$ cat config.mk
export PLATFORM = asap7
export DESIGN_NAME = fir_out_quantizer
export DESIGN_NICKNAME = d
export VERILOG_FILES = /design/src/rtl/fir_out_quantizer.sv
export SDC_FILE = /design/constraint.sdc
export NUM_CORES = 1
export LEC_CHECK = 0
export ABC_AREA = 1
export BUFFER_PORTS_ARGS = -buffer_cell BUFx4_ASAP7_75t_R
export CORE_ASPECT_RATIO = 1.75
export CORE_MARGIN = 1
export CORE_UTILIZATION = 45
export CORNER = TC
export CTS_BUF_LIST = BUFx16f_ASAP7_75t_R
export DETAILED_ROUTE_END_ITERATION = 8
export PLACE_DENSITY = 0.66
export SLEW_MARGIN = 10
export SYNTH_ARGS = -nofsm -noshare
export SYNTH_HDL_FRONTEND = slang
export SYNTH_SLANG_ARGS = --single-unit
$ cat constraint.sdc
# times in ps, capacitances in fF
create_clock -name clk -period 380 [get_ports clk]
set_clock_uncertainty 5 [all_clocks]
set_input_delay 19 -clock clk [delete_from_list [all_inputs] [get_ports clk]]
set_output_delay 19 -clock clk [all_outputs]
set_load 1 [all_outputs]
$ cat src/rtl/fir_out_quantizer.sv
// Captures FIR results on each fir_done rise and rescales them to saturated samples; ROUND_NEAREST_EN selects round-half-up over floor.
// Latency is 2 cycles from the capture edge to out_valid; a full FIFO drops new samples and sets sticky overflow.
module fir_out_quantizer #(
   parameter int IN_WIDTH  = 38,
   parameter int OUT_WIDTH = 16,
   parameter int SHIFT     = 15,
   parameter int DEPTH     = 4,
   parameter int PTR_W     = 2
) (
   input  logic                 clk,
   input  logic                 rst,
   input  logic [IN_WIDTH-1:0]  fir_in,
   input  logic                 fir_done,
   output logic [OUT_WIDTH-1:0] out_data,
   output logic                 out_sat,
   output logic                 out_valid,
   input  logic                 out_ready,
   output logic [PTR_W:0]       count,
   output logic                 overflow,
   input  logic                 clr_ovf
);

   localparam logic signed [IN_WIDTH:0] MAX_Q = (IN_WIDTH+1)'((2 ** (OUT_WIDTH-1)) - 1);
   localparam logic signed [IN_WIDTH:0] MIN_Q = -MAX_Q - (IN_WIDTH+1)'(1);
   localparam logic [PTR_W:0]           FULL_CNT = (PTR_W+1)'(DEPTH);

   logic                 done_q;
   logic                 cap_v;
   logic [IN_WIDTH-1:0]  cap_reg;
   logic signed [IN_WIDTH:0] ext;
   logic signed [IN_WIDTH:0] q;
   logic [OUT_WIDTH-1:0] q_res;
   logic                 q_sat;
   logic [OUT_WIDTH-1:0] qreg;
   logic                 qsat;
   logic                 qv;

   logic [OUT_WIDTH-1:0] mem [DEPTH];
   logic [DEPTH-1:0]     sat_mem;
   logic [PTR_W-1:0]     wr_ptr;
   logic [PTR_W-1:0]     rd_ptr;
   logic                 pop;
   logic                 full;
   logic                 accept;
   logic                 drop;

   // Capture on the rising edge of fir_done only
   always_ff @(posedge clk or posedge rst) begin
      if (rst) begin
         done_q  <= 1'b0;
         cap_v   <= 1'b0;
         cap_reg <= '0;
      end else begin
         done_q <= fir_done;
         cap_v  <= fir_done & ~done_q;
         if (fir_done & ~done_q)
            cap_reg <= fir_in;
      end
   end

   always_comb begin
      ext   = {cap_reg[IN_WIDTH-1], cap_reg};
`ifdef ROUND_NEAREST_EN
      ext   = ext + (IN_WIDTH+1)'(2 ** (SHIFT-1));
`endif
      q     = ext >>> SHIFT;
      q_res = q[OUT_WIDTH-1:0];
      q_sat = 1'b0;
      if (q > MAX_Q) begin
         q_res = {1'b0, {(OUT_WIDTH-1){1'b1}}};
         q_sat = 1'b1;
      end else if (q < MIN_Q) begin
         q_res = {1'b1, {(OUT_WIDTH-1){1'b0}}};
         q_sat = 1'b1;
      end
   end

   always_ff @(posedge clk or posedge rst) begin
      if (rst) begin
         qreg <= '0;
         qsat <= 1'b0;
         qv   <= 1'b0;
      end else begin
         qreg <= q_res;
         qsat <= q_sat;
         qv   <= cap_v;
      end
   end

   // A push into a full FIFO still lands if the head leaves in the same cycle
   assign out_valid = (count != '0);
   assign pop       = out_valid & out_ready;
   assign full      = (count == FULL_CNT);
   assign accept    = qv & (~full | pop);
   assign drop      = qv & full & ~pop;
   assign out_data  = mem[rd_ptr];
   assign out_sat   = sat_mem[rd_ptr];

   always_ff @(posedge clk or posedge rst) begin
      if (rst) begin
         for (int i = 0; i < DEPTH; i++)
            mem[i] <= '0;
         sat_mem  <= '0;
         wr_ptr   <= '0;
         rd_ptr   <= '0;
         count    <= '0;
         overflow <= 1'b0;
      end else begin
         if (accept) begin
            mem[wr_ptr]     <= qreg;
            sat_mem[wr_ptr] <= qsat;
            wr_ptr          <= wr_ptr + PTR_W'(1);
         end
         if (pop)
            rd_ptr <= rd_ptr + PTR_W'(1);
         case ({accept, pop})
            2'b10:   count <= count + (PTR_W+1)'(1);
            2'b01:   count <= count - (PTR_W+1)'(1);
            default: count <= count;
         endcase
         if (drop)
            overflow <= 1'b1;
         else if (clr_ovf)
            overflow <= 1'b0;
      end
   end

endmodule

==> results of run 1 <==
==> Yosys cell counts (all sizes together) <==
library cell    n  share of area (%)
AO32            1               0.14
XNOR2           1               0.19
BUF            33                3.6
AO21          127                 13
TIEHI           1              0.052
NOR2           62                6.5
NAND3           6                1.5
XOR2            3               0.57
OR5             1               0.14
AOI21          22                3.1
AND4            1               0.12
NOR3            2               0.38
NAND2          59                6.3
DFFASRHQN     119                 54
OAI21          38                5.3
AND2            3               0.38
INV            83                4.3
AND3            3               0.31
==> area by class of cell <==
class,count,area (µm²)
inverter,83,3.66
timing repair buffer,120,10.9
sequential,119,45.1
clock buffer,17,5.45
tie,119,5.21
clock inverter,15,1.11
fill,963,75.6
tap,132,3.85
multi-input combinational,329,31.9
==> worst min-delay path, stage by stage <==
cell     delay, ps
BUFx2           13
BUFx4           25
OR5x1           23
NAND2x1          9
==> layer usage <==
metal	part of all wire (%)	global-route usage, %	vias to the layer above
M7	0	0	-
M6	0	0	0
M5	2.6	2.58	0
M4	6.3	2.22	38
M3	55	16.6	197
M2	36	15.9	2951
M1	-	-	2122
==> cell families after synthesis <==
logic type      after synthesis  share of synthesized area, %
xor+xnor                      4                         0.767
simple gates                137                          15.6
flops                       119                          53.9
buf+inv                     116                          7.91
other cells                   1                        0.0523
compound gates              188                          21.8
==> placed cells by master (no fill, tap or decap) <==
cell type / netlist / final
TIEHIx1: 1 / 119
BUFx4: 0 / 49
BUFx16f: 0 / 17
BUFx3: 7 / 10
OAI21x1: 38 / 38
INVx3: 0 / 3
BUFx10: 0 / 1
NAND3x2: 2 / 2
INVx2: 0 / 5
AND2x4: 1 / 1
BUFx2: 19 / 54
NOR2x1: 62 / 62
BUFx6f: 6 / 6
AND2x2: 2 / 2
INVx4: 0 / 6
XOR2x2: 3 / 3
NAND2x2: 2 / 2
AND3x1: 3 / 3
DFFASRHQNx1: 119 / 119
INVx1: 83 / 83
NOR3x1: 2 / 2
NAND3x1: 4 / 4
AND4x1: 1 / 1
XNOR2x2: 1 / 1
OR5x1: 1 / 1
AO32x1: 1 / 1
INVx5: 0 / 1
AO21x1: 127 / 127
AOI21x1: 22 / 22
NAND2x1: 57 / 57
==> through the flow <==
stage / hold WS, ps / setup slack [ps] / total power, mW / util [%]
after floorplan: 3.62 / 36.9 / 1.18 / -
after global placement: 27.1 / 55.4 / 1.34 / 52.9
after detailed placement: 27.3 / 50.1 / 1.35 / 52.9
after CTS: 11.7 / 36.0 / 1.86 / 58.6
after global routing: 12.3 / 25.2 / 1.92 / 58.6
final: 12.2 / 35.0 / 1.85 / 58.6
==> what timing repair did <==
action / in CTS / in global routing
resized for setup: 0 / 0
setup buffers: 0 / 0
endpoints found under the hold margin: 55 / 0
hold buffers: 54 / 0
==> power breakdown <==
| group | internal, mW | switching (mW) | total, mW | leakage (nW) |
|---|---|---|---|---|
| registers | 0.524 | 0.0994 | 0.623 | 20.2 |
| logic | 0.364 | 0.359 | 0.724 | 38.9 |
| clock network | 0.318 | 0.183 | 0.501 | 9.87 |
==> worst min path at each step <==
stage                         start  endpoint  slack [ps]  cells past startpoint
after detailed placement   fir_done    done_q          27                      1
after CTS                 out_ready  count[2]          12                      4
after floorplan            fir_done    done_q           4                      0
after global routing      out_ready  count[2]          12                      4
after global placement     fir_done    done_q          27                      1
final                     out_ready  count[2]          12                      4
==> summary.md, run 1 <==
| Metric | Value |
|---|---|
| Outcome | `finished, final reports clean` |
| Data arrival, critical path | `321 ps` |
| Reg2reg end | `mem[22]` |
| Worst path cell trace | `INVx1, BUFx6f, AO21x1, AO21x1, NAND2x1, BUFx4` |
| Levels on crit path | `6` |
| Reg2Reg Depth | `5` |
| Crit path buf inv count | `3` |
| Mean area per synthesized cell | `0.148 µm²` |
| Peak supply drop | `5.46 mV` |
| Post-placement cell count | `848` |
| Max transition margin | `between 40 and 50%` |
| Part of the cycle the worst path needs | `90.8%` |
| Final hold vios | `0` |
| Synth-to-layout area growth | `28.1%` |
| Cell family with most CP delay | `buffers and inverters` |
| Period minus WS final | `345 ps` |
| Crit path capture | `out_data[10]` |
| Clock buffer count from CTS | `17` |
| Global-route wire length before repair | `roughly 2400 µm` |
| CTS Buffer Depth | `2` |
| Slew of the pin with the lowest slew margin | `168 ps` |
| Reg clk slew, reported paths | `10 ps` |
| Core area | `183 µm²` |
| DRC errors left | `0` |
| Unrepaired setup endpoints after global routing | `no` |
| I/O pins | `65` |
| Total number of vias | `5308` |
| Total gr overflow | `0` |
| Mapped Area | `83.7 µm²` |
| CP Class | `reg2out` |
| Worst R2R Setup Slack | `45 ps` |
| WL M3 | `791 µm` |
| Post-Syn Instances | `565` |
| Die area | `247 µm²` |
| Max Cap Viol | `0` |
| CP dominant cell by count | `AO21x1` |
| Ant. Diodes | `0` |
| WP data required | `356 ps` |
| Port bufs | `49` |
| R2r startpoint | `qv` |
| Final setup viols | `0` |
| Root Driver | `BUFx16f` |
| DRT antenna net count | `0` |
| Initial Utilization | `45.8%` |
| Routed WL per cell | `1.53 µm` |
| Post-DR vias/cell | `~5.7` |
| M4 WL | `around 90 µm` |
| P_leak | `69.1 nW` |
| Clock Latency Late Sink | `about 60 ps` |
| Vias in the first global route | `5220` |
| Synth cell types | `24` |
| Cell area after layout | `roughly 110 µm²` |
| Fin cells | `934` |
| CP Capture Type | `output port` |
| Setup tns final | `0 ps` |
| M2 wire length | `about 500 µm` |
| Pre-Repair DR Iteration Count | `3` |
| Seq cells post-synth | `119` |
| Max frequency | `2900 MHz` |
| Fin. max-slew vios | `0` |
| CP startpoint | `rd_ptr[1]` |
| Placed Area | `96.7 µm²` |
| # rows | `66` |
| Largest net degree at the start of global routing | `60` |
| Gpl congestion | `about 0.55` |
| Syn. warnings | `1` |
| Crit start category | `flip-flop` |
| Largest register FFs | `64` |
| CTS sink count | `119` |
| Die W | `12.3 µm` |
| Total Routed Length | `roughly 1400 µm` |
| Layout net count | `~830` |
| Layout cell share with drive strength beyond 1 | `roughly a fifth` |
| CP peak stage delay | `73 ps` |
| Slowest cell on crit path | `INVx1` |
| CTS tree | `done` |
| Drt initial violations | `97` |
| Final HPWL DP | `roughly 960 µm` |
| Crit Path Max Fanout | `18` |
| Die Ht | `20.0 µm` |
| Total GRT Usage | `7.68%` |
| Sequential share of the synthesized area | `53.9%` |
| Clock H-tree levels | `4` |
| HP Class | `in2reg` |
| PD cells | `17200 mW/mm²` |
(Power assumes the default switching activity.)
==> run 2, diff against run 1 <==
RECOVER_POWER = 100   (was default)
==> run 2 against run 1 <==
Routed wire length up 0.63%. Die area unchanged. Via count up 0.17%. Final area down 0.87%. Non-clock buffer count unchanged. Sequential share of layout area up 0.37 points. Setup slack worse by 6.0 ps. Flip-flop and latch count unchanged. Register-to-register slack worse by 16 ps. Clock power about the same. Combinational power down 1%. First-iteration DRC count down 4.1%. Largest power group unchanged.
==> summary.md, run 2 (same netlist as run 1, synthesis figures left out) <==
| Metric | Value |
|---|---|
| Outcome | `finished, final reports clean` |
| Most frequent cells in the layout | `AO21x1, DFFASRHQNx1, TIEHIx1` |
| Crit Path Max Fanout | `28 (+10)` |
| Core area | `183 µm² (unchanged)` |
| Ant. Diodes | `0 (unchanged)` |
| Total Routed Length | `1440 µm (+0.63%)` |
| Largest register FFs | `64 (unchanged)` |
| Max frequency | `2850 MHz (-1.7%)` |
| Fin. max-slew vios | `0 (unchanged)` |
| Final setup viols | `0 (unchanged)` |
| Placed Area | `96.7 µm² (unchanged)` |
| Total gr overflow | `0 (unchanged)` |
| P_leak | `67.1 nW (-2.8%)` |
| Max Cap Viol | `0 (unchanged)` |
| I/O pins | `65 (unchanged)` |
| CP Class | `reg2reg` |
| Max transition margin | `15.1% (-32 points)` |
| Post-DR vias/cell | `5.69 (+0.17%)` |
| Slew of the pin with the lowest slew margin | `272 ps (+104 ps)` |
| Global-route wire length before repair | `2440 µm (unchanged)` |
| Die Ht | `20.0 µm (unchanged)` |
| DRT antenna net count | `0 (unchanged)` |
| Postcts setup bufs | `0 (unchanged)` |
| # rows | `66 (unchanged)` |
| Layout net count | `832 (unchanged)` |
| Die W | `12.3 µm (unchanged)` |
| Gpl congestion | `0.550 (unchanged)` |
| CTS Buffer Depth | `2 (unchanged)` |
| Pre-Repair DR Iteration Count | `3 (unchanged)` |
| PD cells | `17300 mW/mm² (+0.36%)` |
| WP data required | `408 ps (+52 ps)` |
| Synth-to-layout area growth | `27.0%` |
| Cell area after layout | `106 µm² (-0.87%)` |
| Root Driver | `BUFx16f` |
| Port bufs | `49 (unchanged)` |
| Unrepaired setup endpoints after global routing | `no` |
| Clock buffer count from CTS | `17 (unchanged)` |
| Total number of vias | `5317 (+0.17%)` |
| Peak supply drop | `5.45 mV (-0.13%)` |
| Routed WL per cell | `1.54 µm (+0.63%)` |
| Crit start category | `flip-flop` |
| Reg clk slew, reported paths | `10 ps (about the same)` |
| CP Capture Type | `flip-flop` |
| Data arrival, critical path | `379 ps (+58 ps)` |
| Vias in the first global route | `5220 (unchanged)` |
| Period minus WS final | `351 ps (+6.00 ps)` |
| Resize count post-CTS | `0 (unchanged)` |
| Commonest non-fill, non-tap cell in the layout | `AO21x1` |
| Final hold vios | `0 (unchanged)` |
| Die area | `247 µm² (unchanged)` |
| Part of the cycle the worst path needs | `92.4% (+1.6 points)` |
| Clock Latency Late Sink | `61 ps (about the same)` |
| Total GRT Usage | `7.68% (unchanged)` |
| Largest net degree at the start of global routing | `60 (unchanged)` |
| Layout cell share with drive strength beyond 1 | `19.7% (-0.62 points)` |
| Drt initial violations | `93 (-4.1%)` |
| Initial Utilization | `45.8% (unchanged)` |
| Setup tns final | `0 ps (unchanged)` |
| DRC errors left | `0 (unchanged)` |
| Final HPWL DP | `963 µm (unchanged)` |
| Clock H-tree levels | `4 (unchanged)` |
| CTS tree | `done` |
| HP Class | `in2reg` |
| CTS sink count | `119 (unchanged)` |
## run 2: changes by cell type in the layout (fill, tap and decap cells not counted)
| cell | before | now |
|---|---|---|
| BUFx6f | 6 | 2 |
| INVx1 | 83 | 84 |
| INVx3 | 3 | 2 |
| BUFx10 | 1 | 0 |
| NAND2x2 | 2 | 0 |
| BUFx3 | 10 | 3 |
| NAND3x1 | 4 | 6 |
| BUFx2 | 54 | 66 |
| NAND3x2 | 2 | 0 |
| NAND2x1 | 57 | 59 |
## run 2: metrics by stage
stage	hold slack (ps)	utilization, %	worst slack [ps]	instances	power [mW]
2_1_floorplan	3.62	-	36.9	683	1.18
3_3_place_gp	27.1	52.9	55.4	848	1.34
3_5_place_dp	27.3	52.9	50.1	848	1.35
4_1_cts	11.7	58.6	36.0	934	1.86
5_1_grt	12.3	58.1	14.9	934	1.91
6_report	12.5	58.1	29.0	934	1.84
## run 2: layout make-up
cell class	count	area (µm²)
inverter	83	3.63
fill	980	76.6
clock buffer	17	5.45
tie	119	5.21
tap	132	3.85
multi-input combinational	329	31.5
sequential	119	45.1
timing repair buffer	120	10.4
clock inverter	15	1.11
## run 2: final timing paths
check | from | to | slack [ps] | depth (start not counted)
max | count[2] | mem[40] | 29 | 6
min | out_ready | count[2] | 12 | 4
max reg2reg | count[2] | mem[40] | 29 | 6
min reg2reg | cap_v | qv | 42 | 1
max in group asynchronous | rst | qreg[4] | 90 | 5
min in group asynchronous | rst | cap_reg[35] | 65 | 4
## run 2: critical path, stage by stage, from the launching register on
cell and delay [ps]:
DFFASRHQNx1 76, NOR2x1 24, AOI21x1 35, NAND3x1 63
BUFx3 74, NAND2x1 23, OAI21x1 12
## run 2: power by group
| group | total, mW | internal, mW | switching [mW] |
|---|---|---|---|
| Clock | 0.502 | 0.318 | 0.184 |
| Combinational | 0.715 | 0.359 | 0.357 |
| Sequential | 0.621 | 0.524 | 0.0969 |
| Total | 1.84 | 1.20 | 0.637 |
## run 2: what timing repair did
| action | CTS | global route |
|---|---|---|
| endpoints found under the hold margin | 55 | 0 |
| endpoints found under the setup margin | 0 | 0 |
| hold buffers | 54 | 0 |
## run 2: layer usage
metal	wire, µm	global-route usage (%)
M2	501	15.9
M3	800	16.6
M4	99	2.22
M5	37	2.58
M6	0	0
M7	0	0
==> run 3, diff against run 2 <==
clock period = 390 ps   (was 380 ps; I/O delays follow)
==> run 3 against run 2 <==
The run now ends with capacitance limit, slew limit unresolved. Global-route usage hardly changed. Critical path type is now reg2out. Critical path depth stayed put. Via count is 0.92% lower. Register-to-register slack better by 22 ps. Clock power is 5.2% lower.
==> summary.md, run 3 (same netlist as run 1, synthesis figures left out) <==
| Metric | Value |
|---|---|
| Outcome | `finished, violations left` |
| Failing checks | `capacitance limit, slew limit` |
| Total power | `1.78 mW (-3.4%)` |
| Comb power frac | `39.0% (about the same)` |
| Clock buffer count from CTS | `17 (unchanged)` |
| Setup tns final | `0 ps (unchanged)` |
| Data arrival, critical path | `321 ps (-58 ps)` |
| Most frequent cells in the layout | `AO21x1, DFFASRHQNx1, TIEHIx1` |
| Ant. Diodes | `0 (unchanged)` |
| Crit Path Max Fanout | `31 (+11%)` |
| Initial Utilization | `45.8% (unchanged)` |
| Worst path cell trace | `INVx1, BUFx2, AO21x1, AO21x1, NAND2x1, BUFx4` |
| Total gr overflow | `0 (unchanged)` |
| CP startpoint | `rd_ptr[1]` |
| Reg2reg end | `mem[59]` |
| WP data required | `366 ps (-43 ps)` |
| P_int | `1.16 mW (-3.1%)` |
| Port bufs | `49 (unchanged)` |
| Die area | `247 µm² (unchanged)` |
| Fin. max-slew vios | `120 (+120)` |
| Worst R2R Setup Slack | `51 ps (+22 ps)` |
| Slew of the pin with the lowest slew margin | `509 ps (+238 ps)` |
| Synth-to-layout area growth | `25.6%` |
| Pre-Repair DR Iteration Count | `3 (unchanged)` |
| CP dominant cell by count | `AO21x1` |
| Largest register FFs | `64 (unchanged)` |
| Total GRT Usage | `7.71% (+0.031 points)` |
| CTS sink count | `119 (unchanged)` |
| Post-DR vias/cell | `5.73 (+0.59%)` |
| Core area | `183 µm² (unchanged)` |
| Root Driver | `BUFx16f` |
| Die W | `12.3 µm (unchanged)` |
| Clock Latency Late Sink | `60 ps (about the same)` |
| Fill cells | `985 (+0.51%)` |
| Crit path buf inv count | `3 (+2)` |
| Total number of vias | `5268 (-0.92%)` |
| Max transition margin | `-59.2% (-74 points)` |
| CP Capture Type | `output port` |
| Seq pwr share | `34.2% (+0.4 points)` |
| Cts hold-fix bufs | `38 (-30%)` |
| I/O pins | `65 (unchanged)` |
| Reg clk slew, reported paths | `10 ps (about the same)` |
| Routed WL per cell | `1.57 µm (+2.0%)` |
| Hold endpoint | `cap_reg[24]` |
| # rows | `66 (unchanged)` |
| Hold Slack | `1.78 ps (-10.7 ps)` |
| Part of the cycle the worst path needs | `88.6%` |
| Final hold vios | `0 (unchanged)` |
| HP Class | `in2reg` |
| Hold depth | `3 (-1)` |
| PD cells | `16900 mW/mm² (-2.4%)` |
| Clock H-tree levels | `4 (unchanged)` |
| HP Start | `fir_in[24]` |
| Placed Area | `96.6 µm² (-0.12%)` |
| Postcts setup bufs | `0 (unchanged)` |
| Final HPWL DP | `946 µm (-1.8%)` |
| Reg2Reg Depth | `6 (unchanged)` |
| Peak supply drop | `5.72 mV (+4.9%)` |
| CTS Buffer Depth | `2 (unchanged)` |
| Cell area after layout | `105 µm² (-1.1%)` |
| P_leak | `66.2 nW (-1.3%)` |
| Sw power | `0.612 mW (-4.0%)` |
| CP Class | `reg2out` |
| Crit start category | `flip-flop` |
| Unrepaired setup endpoints after global routing | `no` |
| CP peak stage delay | `60 ps (-16 ps)` |
| Max Cap Viol | `1 (+1)` |
| Global-route wire length before repair | `2480 µm (+1.4%)` |
| Gpl congestion | `0.534 (-3.0%)` |
| Max frequency | `between 2000 and 3000 MHz` |
| Total Routed Length | `1450 µm (+0.49%)` |
| R2r startpoint | `count[2]` |
| Clock Power Share | `26.8% (-0.5 points)` |
| Final setup viols | `0 (unchanged)` |
| Slowest cell on crit path | `BUFx2` |
| Period minus WS final | `346 ps` |
| Cell family with most CP delay | `buffers and inverters` |
| Die Ht | `20.0 µm (unchanged)` |
| Net Sw Frac | `34.4% (-0.21 points)` |
| CTS tree | `done` |
| DRC errors left | `0 (unchanged)` |
| Resize count post-CTS | `0 (unchanged)` |
| Layout net count | `819 (-1.6%)` |
| Drt initial violations | `97 (+4.3%)` |
| Layout cell share with drive strength beyond 1 | `18.0% (-1.7 points)` |
| DRT antenna net count | `0 (unchanged)` |
| Commonest non-fill, non-tap cell in the layout | `AO21x1` |
| Vias in the first global route | `5380 (+3.1%)` |
| Largest net degree at the start of global routing | `120 (+100%)` |
[run 3: changes by cell type in the layout (fill, tap and decap cells not counted)]
cell	previous run	this run
BUFx3	3	2
BUFx6f	2	3
BUFx2	66	53
INVx2	5	7
INVx1	84	86
INVx4	6	1
[run 3: how the worst max path moves through the flow]
stage                               to  slack [ps]  depth (start not counted)
after global placement         mem[37]          75                          6
after detailed placement       mem[23]          73                          6
after floorplan            cap_reg[15]          46                          1
final                     out_data[12]          44                          6
after global routing      out_data[12]          35                          6
after CTS                 out_data[12]          61                          6
[run 3: through the flow]
step	util, %	setup slack, ps	instances
final	57.5	44.3	920
after global routing	57.5	34.9	920
after CTS	57.8	61.3	917
after detailed placement	52.8	72.9	848
after global placement	52.8	75.2	848
after floorplan	-	46.4	683
[run 3: layout make-up]
type                            instances  area [µm²]  share of cell area (%)
Inverter                               83        3.63                    3.45
Sequential cell                       119        45.1                    42.9
Timing Repair Buffer                  107        9.48                    9.01
Clock buffer                           17        5.45                    5.19
Multi-Input combinational cell        329        31.5                    30.0
Clock inverter                         14       0.875                   0.832
Tap cell                              132        3.85                    3.66
Tie cell                              119        5.21                    4.95
[run 3: worst reg2reg max path, stage by stage (launching register included)]
cell,delay (ps)
DFFASRHQNx1,76
NOR2x1,25
AOI21x1,36
NAND3x1,87
BUFx2,59
NAND2x1,16
OAI21x1,9
[run 3: power groups by stage]
stage	clock network (mW)	registers (mW)	logic (mW)
after floorplan	0	0.599	0.551
after global placement	0	0.611	0.690
after detailed placement	0	0.615	0.697
after CTS	0.480	0.609	0.707
after global routing	0.493	0.617	0.736
final	0.476	0.607	0.693
[run 3: routing by layer]
layer	part of all wire (%)	up-vias	global-route usage, %	routed length (µm)
M7	0	-	0	0
M6	0	0	0	0
M5	2.5	0	2.41	36
M4	6.3	39	2.22	91
M3	56	194	16.9	816
M2	35	2938	15.9	501
M1	-	2097	-	-
